[src/rtl/conv_pkg.sv]
// conv_pkg -- shared definitions for the line buffer and the convolution stage.
//
// Contents:
//   PIX_W, KSIZE, WIN_W : pixel width, kernel size and packed window width
//   lb_state_t          : line buffer fill/stream state
//   win_idx(r, c)       : LSB position of window element (r,c) inside a packed window
package conv_pkg;

    localparam int PIX_W = 8;
    localparam int KSIZE = 3;
    localparam int WIN_W = KSIZE * KSIZE * PIX_W;

    // FILL: fewer than two complete lines are stored, no window can be valid.
    // STREAM: rows 0 and 1 of the window come from the line delays.
    typedef enum logic {
        FILL   = 1'b0,
        STREAM = 1'b1
    } lb_state_t;

    // Element (r,c) sits at bits [win_idx(r,c) +: PIX_W]; p00 is the LSB byte.
    function automatic int win_idx(input int r, input int c);
        return (KSIZE * r + c) * PIX_W;
    endfunction

endpackage

[src/rtl/line_buffer_3x3_if.sv]
// line_buffer_3x3_if -- pixel stream in, 3x3 window stream out.
//
// Handshake: in_valid alone qualifies in_pix and in_sof; there is no ready,
// every cycle with in_valid=1 transfers one pixel. win_valid qualifies win for
// exactly one cycle; frame_done pulses for one cycle with the last window.
//
// Signals:
//   in_valid, in_sof, in_pix  : source -> line buffer
//   win, win_valid, frame_done: line buffer -> sink
//   dbg_state                 : current fill/stream state (observation only)
// Modports: master (pixel source / window sink), slave (line buffer).
interface line_buffer_3x3_if;
    import conv_pkg::*;

    logic               in_valid;
    logic               in_sof;
    logic [PIX_W-1:0]   in_pix;
    logic [WIN_W-1:0]   win;
    logic               win_valid;
    logic               frame_done;
    lb_state_t          dbg_state;

    modport master (
        output in_valid, in_sof, in_pix,
        input  win, win_valid, frame_done, dbg_state
    );

    modport slave (
        input  in_valid, in_sof, in_pix,
        output win, win_valid, frame_done, dbg_state
    );

endinterface

[src/rtl/lb_line_delay.sv]
// lb_line_delay -- one image line of pixel storage addressed by column.
//
// Ports:
//   clk     : clock
//   we      : write wr_data at addr on the rising edge
//   addr    : column index
//   wr_data : pixel written
//   rd_data : combinational read of addr (returns the value before this cycle's write)
//
// Storage is intentionally not reset; the line buffer refills it before use.
module lb_line_delay #(
    parameter int DEPTH = 4,
    parameter int W     = 8,
    parameter int AW    = $clog2(DEPTH)
) (
    input  logic         clk,
    input  logic         we,
    input  logic [AW-1:0] addr,
    input  logic [W-1:0]  wr_data,
    output logic [W-1:0]  rd_data
);

    logic [W-1:0] mem [DEPTH];

    always_ff @(posedge clk) begin
        if (we) begin
            mem[addr] <= wr_data;
        end
    end

    assign rd_data = mem[addr];

endmodule

[src/rtl/line_buffer_3x3.sv]
// line_buffer_3x3 -- turns a raster pixel stream into 3x3 neighbourhood windows.
//
// Ports:
//   clk  : clock, rising edge
//   rst  : asynchronous active-high reset
//   bus  : line_buffer_3x3_if.slave (in_valid/in_sof/in_pix in,
//          win/win_valid/frame_done/dbg_state out)
//
// Parameters: IMG_WIDTH, IMG_HEIGHT (3..1024).
// Build option: define LINE_BUFFER_OUT_REG_EN to add one output register stage
// on win, win_valid and frame_done (2-cycle latency instead of 1).
//
// Two cascaded line delays hold rows row-1 and row-2 at each column. Every
// accepted pixel shifts a 3x3 register left and appends {row-2, row-1, new}
// as the right column. The published window register only loads when the
// shifted window is complete and inside one line, so win holds between windows.
module line_buffer_3x3
    import conv_pkg::*;
#(
    parameter int IMG_WIDTH  = 4,
    parameter int IMG_HEIGHT = 4
) (
    input  logic              clk,
    input  logic              rst,
    line_buffer_3x3_if.slave  bus
);

    localparam int CW = $clog2(IMG_WIDTH);
    localparam int RW = $clog2(IMG_HEIGHT);
    localparam logic [CW-1:0] COL_LAST = CW'(IMG_WIDTH - 1);
    localparam logic [RW-1:0] ROW_LAST = RW'(IMG_HEIGHT - 1);

    logic [CW-1:0]    col, col_e;
    logic [RW-1:0]    row, row_e;
    lb_state_t        state, state_e;
    logic             col_last, row_last, fill_done, win_ok;
    logic [PIX_W-1:0] line1_rd, line0_rd;
    logic [WIN_W-1:0] sh, sh_next;
    logic [WIN_W-1:0] win_c;
    logic             win_valid_c, frame_done_c;

    // A start-of-frame pixel overrides the counters: it is (0,0) in FILL.
    always_comb begin
        col_e   = col;
        row_e   = row;
        state_e = state;
        if (bus.in_sof) begin
            col_e   = '0;
            row_e   = '0;
            state_e = FILL;
        end
    end

    assign col_last  = (col_e == COL_LAST);
    assign row_last  = (row_e == ROW_LAST);
    assign fill_done = (row_e == RW'(1)) && col_last;
    // Columns 0 and 1 of a line would pull in pixels from the previous line.
    assign win_ok    = (state_e == STREAM) && (col_e >= CW'(2));

    // line1 holds row-1; its old contents cascade into line0 as row-2.
    lb_line_delay #(.DEPTH(IMG_WIDTH), .W(PIX_W)) u_line1 (
        .clk     (clk),
        .we      (bus.in_valid),
        .addr    (col_e),
        .wr_data (bus.in_pix),
        .rd_data (line1_rd)
    );

    lb_line_delay #(.DEPTH(IMG_WIDTH), .W(PIX_W)) u_line0 (
        .clk     (clk),
        .we      (bus.in_valid),
        .addr    (col_e),
        .wr_data (line1_rd),
        .rd_data (line0_rd)
    );

    always_comb begin
        sh_next = sh;
        for (int r = 0; r < KSIZE; r++) begin
            for (int c = 0; c < KSIZE - 1; c++) begin
                sh_next[win_idx(r, c) +: PIX_W] = sh[win_idx(r, c + 1) +: PIX_W];
            end
        end
        sh_next[win_idx(0, 2) +: PIX_W] = line0_rd;
        sh_next[win_idx(1, 2) +: PIX_W] = line1_rd;
        sh_next[win_idx(2, 2) +: PIX_W] = bus.in_pix;
    end

    always_ff @(posedge clk or posedge rst) begin
        if (rst) begin
            col          <= '0;
            row          <= '0;
            state        <= FILL;
            sh           <= '0;
            win_c        <= '0;
            win_valid_c  <= 1'b0;
            frame_done_c <= 1'b0;
        end else begin
            win_valid_c  <= 1'b0;
            frame_done_c <= 1'b0;
            if (bus.in_valid) begin
                sh    <= sh_next;
                state <= state_e;
                row   <= row_e;
                col   <= col_e + CW'(1);
                if (win_ok) begin
                    win_c       <= sh_next;
                    win_valid_c <= 1'b1;
                end
                if (col_last) begin
                    col <= '0;
                    if (row_last) begin
                        row          <= '0;
                        state        <= FILL;
                        frame_done_c <= 1'b1;
                    end else begin
                        row <= row_e + RW'(1);
                        if (fill_done) begin
                            state <= STREAM;
                        end
                    end
                end
            end
        end
    end

    assign bus.dbg_state = state;

`ifdef LINE_BUFFER_OUT_REG_EN
    logic [WIN_W-1:0] win_q;
    logic             win_valid_q, frame_done_q;

    always_ff @(posedge clk or posedge rst) begin
        if (rst) begin
            win_q        <= '0;
            win_valid_q  <= 1'b0;
            frame_done_q <= 1'b0;
        end else begin
            win_q        <= win_c;
            win_valid_q  <= win_valid_c;
            frame_done_q <= frame_done_c;
        end
    end

    assign bus.win        = win_q;
    assign bus.win_valid  = win_valid_q;
    assign bus.frame_done = frame_done_q;
`else
    assign bus.win        = win_c;
    assign bus.win_valid  = win_valid_c;
    assign bus.frame_done = frame_done_c;
`endif

endmodule

[src/flat_wrapper.sv]
// flat-port wrapper written by rule: the top's interface ports become plain ports
module line_buffer_3x3_flat import conv_pkg::*;
#(
    parameter int IMG_WIDTH  = 4,
    parameter int IMG_HEIGHT = 4
)
  (clk, rst, bus_in_valid, bus_in_sof, bus_in_pix, bus_win, bus_win_valid, bus_frame_done, bus_dbg_state);
  line_buffer_3x3_if bus_i ();
  input  logic clk;
  input  logic rst;
  input wire logic [$bits(bus_i.in_valid)-1:0] bus_in_valid;
  input wire logic [$bits(bus_i.in_sof)-1:0] bus_in_sof;
  input wire logic [$bits(bus_i.in_pix)-1:0] bus_in_pix;
  output wire logic [$bits(bus_i.win)-1:0] bus_win;
  output wire logic [$bits(bus_i.win_valid)-1:0] bus_win_valid;
  output wire logic [$bits(bus_i.frame_done)-1:0] bus_frame_done;
  output wire logic [$bits(bus_i.dbg_state)-1:0] bus_dbg_state;
  assign bus_i.in_valid = bus_in_valid;
  assign bus_i.in_sof = bus_in_sof;
  assign bus_i.in_pix = bus_in_pix;
  assign bus_win = bus_i.win;
  assign bus_win_valid = bus_i.win_valid;
  assign bus_frame_done = bus_i.frame_done;
  assign bus_dbg_state = bus_i.dbg_state;
  line_buffer_3x3 #(.IMG_WIDTH(IMG_WIDTH), .IMG_HEIGHT(IMG_HEIGHT)) u_core (.clk(clk), .rst(rst), .bus(bus_i));
endmodule
[config.mk]
export PLATFORM = ihp-sg13g2
export DESIGN_NAME = line_buffer_3x3_flat
export DESIGN_NICKNAME = d
export VERILOG_FILES = /design/src/rtl/conv_pkg.sv /design/src/rtl/line_buffer_3x3_if.sv /design/src/rtl/lb_line_delay.sv /design/src/rtl/line_buffer_3x3.sv /design/src/flat_wrapper.sv
export SDC_FILE = /design/constraint.sdc
export NUM_CORES = 1
export LEC_CHECK = 0
export BUFFER_PORTS_ARGS = -buffer_cell sg13g2_buf_2
export CAP_MARGIN = 20
export CORE_MARGIN = 30
export CORE_UTILIZATION = 40
export CTS_CLUSTER_SIZE = 6
export DETAILED_ROUTE_END_ITERATION = 7
export GPL_TIMING_DRIVEN = 0
export PLACE_DENSITY = 0.6
export SLEW_MARGIN = 10
export SYNTH_ARGS = -nofsm -noshare
export SYNTH_HDL_FRONTEND = slang
export SYNTH_SLANG_ARGS = --single-unit
[constraint.sdc]
create_clock -name clk -period 3.25 [get_ports clk]
set_input_delay 0.325 -clock clk [delete_from_list [all_inputs] [get_ports clk]]
set_output_delay 0.325 -clock clk [all_outputs]
set_load 0.05 [all_outputs]
==> results of run 1 <==
==> area by class of cell <==
cell class / count / area [sq um] / area share [%]
tie: 64 / 464 / 2.65
sequential: 191 / 9360 / 53.3
multi-input combinational: 334 / 4480 / 25.5
inverter: 10 / 61.7 / 0.351
buffer: 37 / 492 / 2.80
timing repair buffer: 142 / 1190 / 6.76
clock inverter: 1 / 5.44 / 0.0310
clock buffer: 49 / 1500 / 8.57
==> stage by stage <==
stage,power [mW],TNS [ps],hold slack [ps]
after CTS,7.05,0,170
final,7.02,0,185
after global routing,7.26,0,158
after floorplan,4.60,0,262
after detailed placement,4.88,0,278
after global placement,4.85,-35380,271
==> cell usage after synthesis (all sizes together), types with 2 or more instances <==
library cell	instances	area [sq um]
nand3	2	18.1
a21o	17	216
inv	10	61.7
nor2	17	131
nand2	27	196
and2	5	45.4
a22oi	33	358
nand2b	2	18.1
a21oi	30	272
buf	37	492
o21ai	30	272
nor2b	13	125
mux2	153	2780
dfrbpq	191	9360
==> logic make-up (layout without fill, tap and decap cells) <==
kind of cell | Yosys count | in the layout
flops | 191 | 191
compound gates | 110 | 110
simple gates | 71 | 71
buf+inv | 47 | 239
mux | 153 | 153
other cells | 1 | 64
==> metal layers <==
metal / share of wire [%] / up-vias
Metal3: 48 / 110
Metal2: 49 / 2427
Metal4: 3.2 / 0
Metal5: 0 / -
Metal1: - / 2649
==> worst min-delay path: cells and delay by family <==
kind                   cells  cell delay [ps]
buffers and inverters      1              100
AND/OR/NAND/NOR            1               50
AO/OA/AOI/OAI              1               40
==> worst min-delay path by stage <==
stage	endpoint	slack, ps	cells past startpoint
detailed placement	u_core.u_line0.mem[1][0]	280	2
floorplan	u_core.u_line0.mem[1][3]	260	2
global placement	u_core.u_line0.mem[1][3]	270	2
CTS	u_core.u_line1.mem[3][1]	170	3
finish	u_core.u_line1.mem[3][1]	190	3
global route	u_core.bus.win[66]	160	2
==> where the power goes <==
| group | switching, mW | internal (mW) |
|---|---|---|
| clock network | 0.717 | 1.46 |
| registers | 0.186 | 3.84 |
| logic | 0.437 | 0.374 |
| total | 1.34 | 5.68 |
==> registers in the layout, indices dropped and copies added (netlist names) <==
name	cells
u_core.bus.win_valid	1
u_core.row	2
u_core.bus.frame_done	1
u_core.bus.dbg_state	1
u_core.bus.win	72
u_core.u_line1.mem	32
u_core.col	2
u_core.sh	48
u_core.u_line0.mem	32
==> metrics.md, run 1 <==
| Metric | Value |
|---|---|
| Residual DRC count | `0` |
| Routed Metal3 length | `14100 microns` |
| Max_cap viols | `0` |
| Final min period | `between 1500 and 2000 ps` |
| Post-synthesis simple-gate area fraction | `about 4.1%` |
| Largest net degree at the start of global routing | `17` |
| R2R Path End | `u_core.u_line0.mem[3][5]` |
| GRT Metal3 Usage | `between 10% and 20%` |
| Pleak | `between 1000 and 1500 nW` |
| Taps Inserted | `0` |
| Ys flop type | `dfrbpq_1` |
| Slowest stage cell, crit path | `nand3b_1` |
| Setup ws final | `1400 ps` |
| I/O pins | `87` |
| Sequential element share of the synthesized area | `between 60% and 70%` |
| Post-synthesis mux area share | `slightly below 20%` |
| Clock buffer depth | `3` |
| Utilization after layout | `about half` |
| Final wirelength | `about 30000 microns` |
| Ys Warns | `1` |
| Nature of the critical path endpoint | `flop` |
| Routability cong. | `slightly above 0.5` |
| Hold Vio Cnt, Final | `0` |
| Iteration-0 DRC Markers | `around 270` |
| Post-DRT Antenna Nets | `0` |
| Metal4 WL | `approximately 940 microns` |
| Vias in the first global route | `around 5700` |
| Initial Utilization | `around two fifths` |
| GR Util Metal4 | `0%` |
| Metal2 usage | `15.0%` |
| H-tree Lvls | `5` |
| Final #Nets | `between 800 and 900` |
| Final setup violation count | `0` |
| Die width | `250 microns` |
| Crit path launch type | `flop` |
| Max-fanout violation count | `1` |
| RSZ-0062 raised after global routing | `false` |
| Area of the die | `~62000 sq um` |
| Xor/xnor cell area share of the yosys netlist | `0%` |
| Placed cell count | `778` |
| Routed vias | `between 5000 and 6000` |
| Most frequent cells in the layout | `191 x dfrbpq_1, 153 x mux2_1, 100 x buf_2, 64 x tiehi, 63 x buf_1` |
| FILL cells | `about 1900` |
| P per Cell Area | `~400 nW/um^2` |
| Placed instance area | `~16000 sq um` |
| Synth Area per Inst | `roughly 25 sq um` |
| Worst r2r path cells | `9` |
| Congestion Overflow GR | `0` |
| CP cell instances | `buf_8 -> buf_1 -> nand3b_1 -> nor2_2 -> buf_8 -> buf_1 -> buf_4 -> buf_1 -> a21oi_1` |
| Synth-to-Final Area Change | `21.9%` |
| First-pass GRT wire length | `approximately 44000 microns` |
| Max Slew Vio Count | `0` |
| Fin area | `approximately 18000 sq um` |
| Crit-path max FO | `8` |
| Cell count along the critical path | `9` |
| Vias per cell | `between 6 and 7` |
| Gr usage total | `under 10%` |
| WS Path Type | `flop to flop` |
| Gate Count Post-Synth | `~570` |
| # hold bufs at CTS | `0` |
| Slew margin rel. | `between 80% and 90%` |
| Worst Tran Pin Value | `roughly 320 ps` |
| Worst Clk Skew | `~9 ps` |
| Max Fclk | `around 540 MHz` |
| DP Worst Slack | `1400 ps` |
| Mapped Area | `approximately 14000 sq um` |
| Commonest non-fill, non-tap cell in the layout | `dfrbpq_1` |
| CTS tree | `built` |
| Initial antenna violation count | `0` |
| Dpl hpwl | `roughly 23000 microns` |
| Most frequent CP cell | `buf_1` |
| First-pass detailed-route iteration total | `4` |
| Setup repair bufs after CTS | `0` |
| CORE AREA | `~36000 sq um` |
| Failing checks | `fanout limit` |
| CP delay by family, top | `buffers and inverters` |
| R2R setup slack | `~1400 ps` |
| Metal2 wire length | `14500 microns` |
| Critical path destination | `u_core.u_line0.mem[3][5]` |
| CP startpoint | `u_core.col[1]` |
| GR peak layer | `Metal2` |
| Rows | `50` |
| PortBufs | `86` |
| CTS Buf Count | `between 40 and 50` |
| ANT cells | `0` |
| Yosys cell types | `27` |
| Layout cell share with drive strength beyond 1 | `between 20% and 30%` |
| Slowest stage delay, CP | `between 200 and 250 ps` |
| Post-CTS Resized | `0` |
| Worst-skew pair later-pin latency | `about 370 ps` |
| Buf/Inv on CP | `6` |
| VDD IR max | `approximately 4.8 mV` |
| Cell chosen for the clock root | `buf_8` |
| Status | `finished with violations` |
| Hold_sp | `bus_in_pix[1]` |
| Clk slew on worst S/H paths | `approximately 30 ps` |
| Largest family of logic cells by synthesized area | `multiplexers` |
| WP data arrival | `2090 ps` |
| Final Non-Filler Cells | `828` |
| Worst Hold Class | `input port to flop` |
| Register bit total from synthesis | `around 190` |
| CP required | `roughly 3500 ps` |
| Crit Reg-Reg Startpoint | `u_core.col[1]` |
| CTS sink cnt | `191` |
| Die Height | `250 microns` |
| DR WL/cell | `between 30 and 40 microns` |
| Final worst path period share | `between 50% and 60%` |
| Compound-cell area share of the yosys netlist | `under 10%` |
(Power assumes the default switching activity.)
==> inputs of run 2 (changes only) <==
--- a/config.mk
+++ b/config.mk
@@ -12,7 +12,7 @@
 export CTS_CLUSTER_SIZE = 6
 export DETAILED_ROUTE_END_ITERATION = 7
 export GPL_TIMING_DRIVEN = 0
-export PLACE_DENSITY = 0.6
+export PLACE_DENSITY = 0.62
 export SLEW_MARGIN = 10
 export SYNTH_ARGS = -nofsm -noshare
 export SYNTH_HDL_FRONTEND = slang
==> constraint.sdc (replaced) <==
create_clock -name clk -period 1.66 [get_ports clk]
set_input_delay 0.166 -clock clk [delete_from_list [all_inputs] [get_ports clk]]
set_output_delay 0.166 -clock clk [all_outputs]
set_load 0.05 [all_outputs]
==> run 2 against run 1 <==
Effect of this change:
- the flow still finishes with violations (fanout limit)
- total power is 96% higher
- register-to-register slack lost 1300 ps
- via count is 0.40% higher
- maximum frequency is 21% higher
- die area stayed put
- sequential share of layout area down 0.11 points
- routed wire length barely moved
- final area up 0.21%
- combinational power increased by 97%
- global-route usage is essentially flat
- clock skew up 1.4 ps
- worst hold slack worse by 160 ps
- critical path type unchanged
- largest power group unchanged
==> metrics.md, run 2 (synthesis gave the netlist of run 1 again) <==
| Metric | Value |
|---|---|
| Nature of the critical path endpoint | `flop (unchanged)` |
| Initial antenna violation count | `0 (unchanged)` |
| Die width | `250 microns (unchanged)` |
| Taps Inserted | `0 (unchanged)` |
| First-pass GRT wire length | `44200 microns (was 43900 microns)` |
| Crit path launch type | `flop (unchanged)` |
| ANT cells | `0 (unchanged)` |
| Max-fanout violation count | `1 (unchanged)` |
| PortBufs | `86 (unchanged)` |
| Post-DRT Antenna Nets | `0 (unchanged)` |
| VDD IR max | `12.6 mV (was 4.77 mV)` |
| Failing checks | `fanout limit (unchanged)` |
| Vias per cell | `6.27 (was 6.26)` |
| DP Worst Slack | `-250 ps (was 1400 ps)` |
| FILL cells | `1916 (was 1927)` |
| Utilization after layout | `49.2% (was 49.1%)` |
| First-pass detailed-route iteration total | `4 (unchanged)` |
| Multi-input gate area | `4480 sq um (unchanged)` |
| Final wirelength | `29500 microns (about the same)` |
| Gr usage total | `6.37% (was 6.36%)` |
| Clock buffer depth | `3 (unchanged)` |
| Status | `finished with violations (unchanged)` |
| Layout cell share with drive strength beyond 1 | `21.5% (was 20.7%)` |
| Max Fclk | `656 MHz (was 540 MHz)` |
| Vias in the first global route | `5835 (was 5658)` |
| Worst Hold Class | `input port to flop (unchanged)` |
| CTS tree | `built (unchanged)` |
| Synth-to-Final Area Change | `22.1% (was 21.9%)` |
| Initial Utilization | `40.3% (unchanged)` |
| Area of the die | `62400 sq um (unchanged)` |
| Slew margin rel. | `86.5% (was 87.2%)` |
| DR WL/cell | `35.5 microns (was 35.6 microns)` |
| I/O pins | `87 (unchanged)` |
| Die Height | `250 microns (unchanged)` |
| Rows | `50 (unchanged)` |
| Clk slew on worst S/H paths | `30 ps (about the same)` |
| Pleak | `1270 nW (about the same)` |
| Congestion Overflow GR | `0 (unchanged)` |
| CTS Buf Count | `49 (unchanged)` |
| Hold Vio Cnt, Final | `0 (unchanged)` |
| H-tree Lvls | `5 (unchanged)` |
| RSZ-0062 raised after global routing | `false (unchanged)` |
| Final min period | `1520 ps (was 1850 ps)` |
| Commonest non-fill, non-tap cell in the layout | `dfrbpq_1 (unchanged)` |
| Routability cong. | `0.508 (was 0.511)` |
| Setup ws final | `136 ps (was 1400 ps)` |
| Crit-path max FO | `8 (unchanged)` |
| Residual DRC count | `0 (unchanged)` |
| Hold Path Depth | `3 (unchanged)` |
| Final #Nets | `844 (was 841)` |
| Iteration-0 DRC Markers | `265 (was 274)` |
| Final setup violation count | `0 (unchanged)` |
| Final worst path period share | `91.8% (was 57.0%)` |
| Most frequent cells in the layout | `191 x dfrbpq_1, 153 x mux2_1, 107 x buf_2, 64 x tiehi, 59 x buf_1 (was 191 x dfrbpq_1, 153 x mux2_1, 100 x buf_2, 64 x tiehi, 63 x buf_1)` |
| Cell chosen for the clock root | `buf_8 (unchanged)` |
| Worst Clk Skew | `10.7 ps (was 9.26 ps)` |
| Max Slew Vio Count | `0 (unchanged)` |
| Register area | `9360 sq um (unchanged)` |
| CORE AREA | `35700 sq um (unchanged)` |
| Worst r2r path cells | `8 (was 9)` |
| Worst-skew pair later-pin latency | `370 ps (about the same)` |
| Worst Tran Pin Value | `339 ps (was 321 ps)` |
| Dpl hpwl | `23000 microns (was 22700 microns)` |
| WS Path Type | `flop to flop (unchanged)` |
| WP data arrival | `1770 ps (was 2090 ps)` |
| CTS sink cnt | `191 (unchanged)` |
| Routed vias | `5207 (was 5186)` |
| P per Cell Area | `781 nW/um^2 (was 400 nW/um^2)` |
| Max_cap viols | `0 (unchanged)` |
| Largest net degree at the start of global routing | `17 (unchanged)` |
| Flip-flop count of the largest register after layout | `72 (unchanged)` |
| CP required | `1910 ps (was 3480 ps)` |
-- run 2: changes by cell type in the layout (fill, tap and decap cells not counted) --
| cell | before | now |
|---|---|---|
| buf_1 | 63 | 59 |
| buf_2 | 100 | 107 |
| inv_1 | 9 | 8 |
| inv_2 | 1 | 2 |
-- run 2: path summary, 6_finish.rpt --
kind                                     from                  endpoint  slack [ps]
setup / recovery                u_core.col[1]  u_core.u_line0.mem[2][0]         140
hold / removal                  bus_in_pix[1]  u_core.u_line1.mem[3][1]          30
setup reg to reg                u_core.col[1]  u_core.u_line0.mem[2][0]         140
hold reg to reg            u_core.bus.win[43]        u_core.bus.win[43]         290
max in group asynchronous                 rst         u_core.bus.win[7]         670
min in group asynchronous                 rst        u_core.bus.win[47]         200
-- run 2: final cells by class --
cell class                 instances  share of cell area, %
buffer                            37                   2.80
clock buffer                      49                   8.55
clock inverter                     1                 0.0309
inverter                          10                  0.361
multi-input combinational        334                   25.5
sequential                       191                   53.2
tie                               64                   2.64
timing repair buffer             145                   6.94
-- run 2: critical path: stages, from the launching register on --
cell and delay, ps:
dfrbpq_1 220, buf_8 100, inv_1 50, nor4_1 160, buf_4 150, buf_2 170, buf_8 120, buf_1 220
mux2_1 210
-- run 2: stage by stage --
stage | hold WS (ps) | std cells | total power [mW] | TNS, ps | area [sq um]
after floorplan | 262 | 636 | 8.99 | 0 | 14900
after global placement | 272 | 722 | 9.47 | -38380 | 15600
after detailed placement | 280 | 778 | 9.56 | -1980 | 16000
after CTS | 8.59 | 831 | 13.8 | 0 | 17600
after global routing | 12.9 | 831 | 14.2 | 0 | 17600
final | 25.7 | 831 | 13.7 | 0 | 17600
-- run 2: where the power goes --
group,switching [mW],internal (mW)
combinational,0.866,0.738
sequential,0.376,7.52
clock,1.37,2.86
total,2.61,11.1
-- run 2: repair_timing --
| item | CTS | global route |
|---|---|---|
| setup endpoints to repair | 22 | 41 |
| pin swaps | 1 | 0 |
| hold buffers | 0 | 0 |
| resized for setup | 3 | 4 |
| setup buffers | 3 | 0 |
| cloned | 0 | 0 |
-- run 2: per-layer routing --
layer   vias up  GRT usage, %  wire (microns)
Metal5        -             0              26
Metal4        3        0.0905             996
Metal3      109          10.7           14000
Metal2     2439          15.1           14500
Metal1     2656             -               -
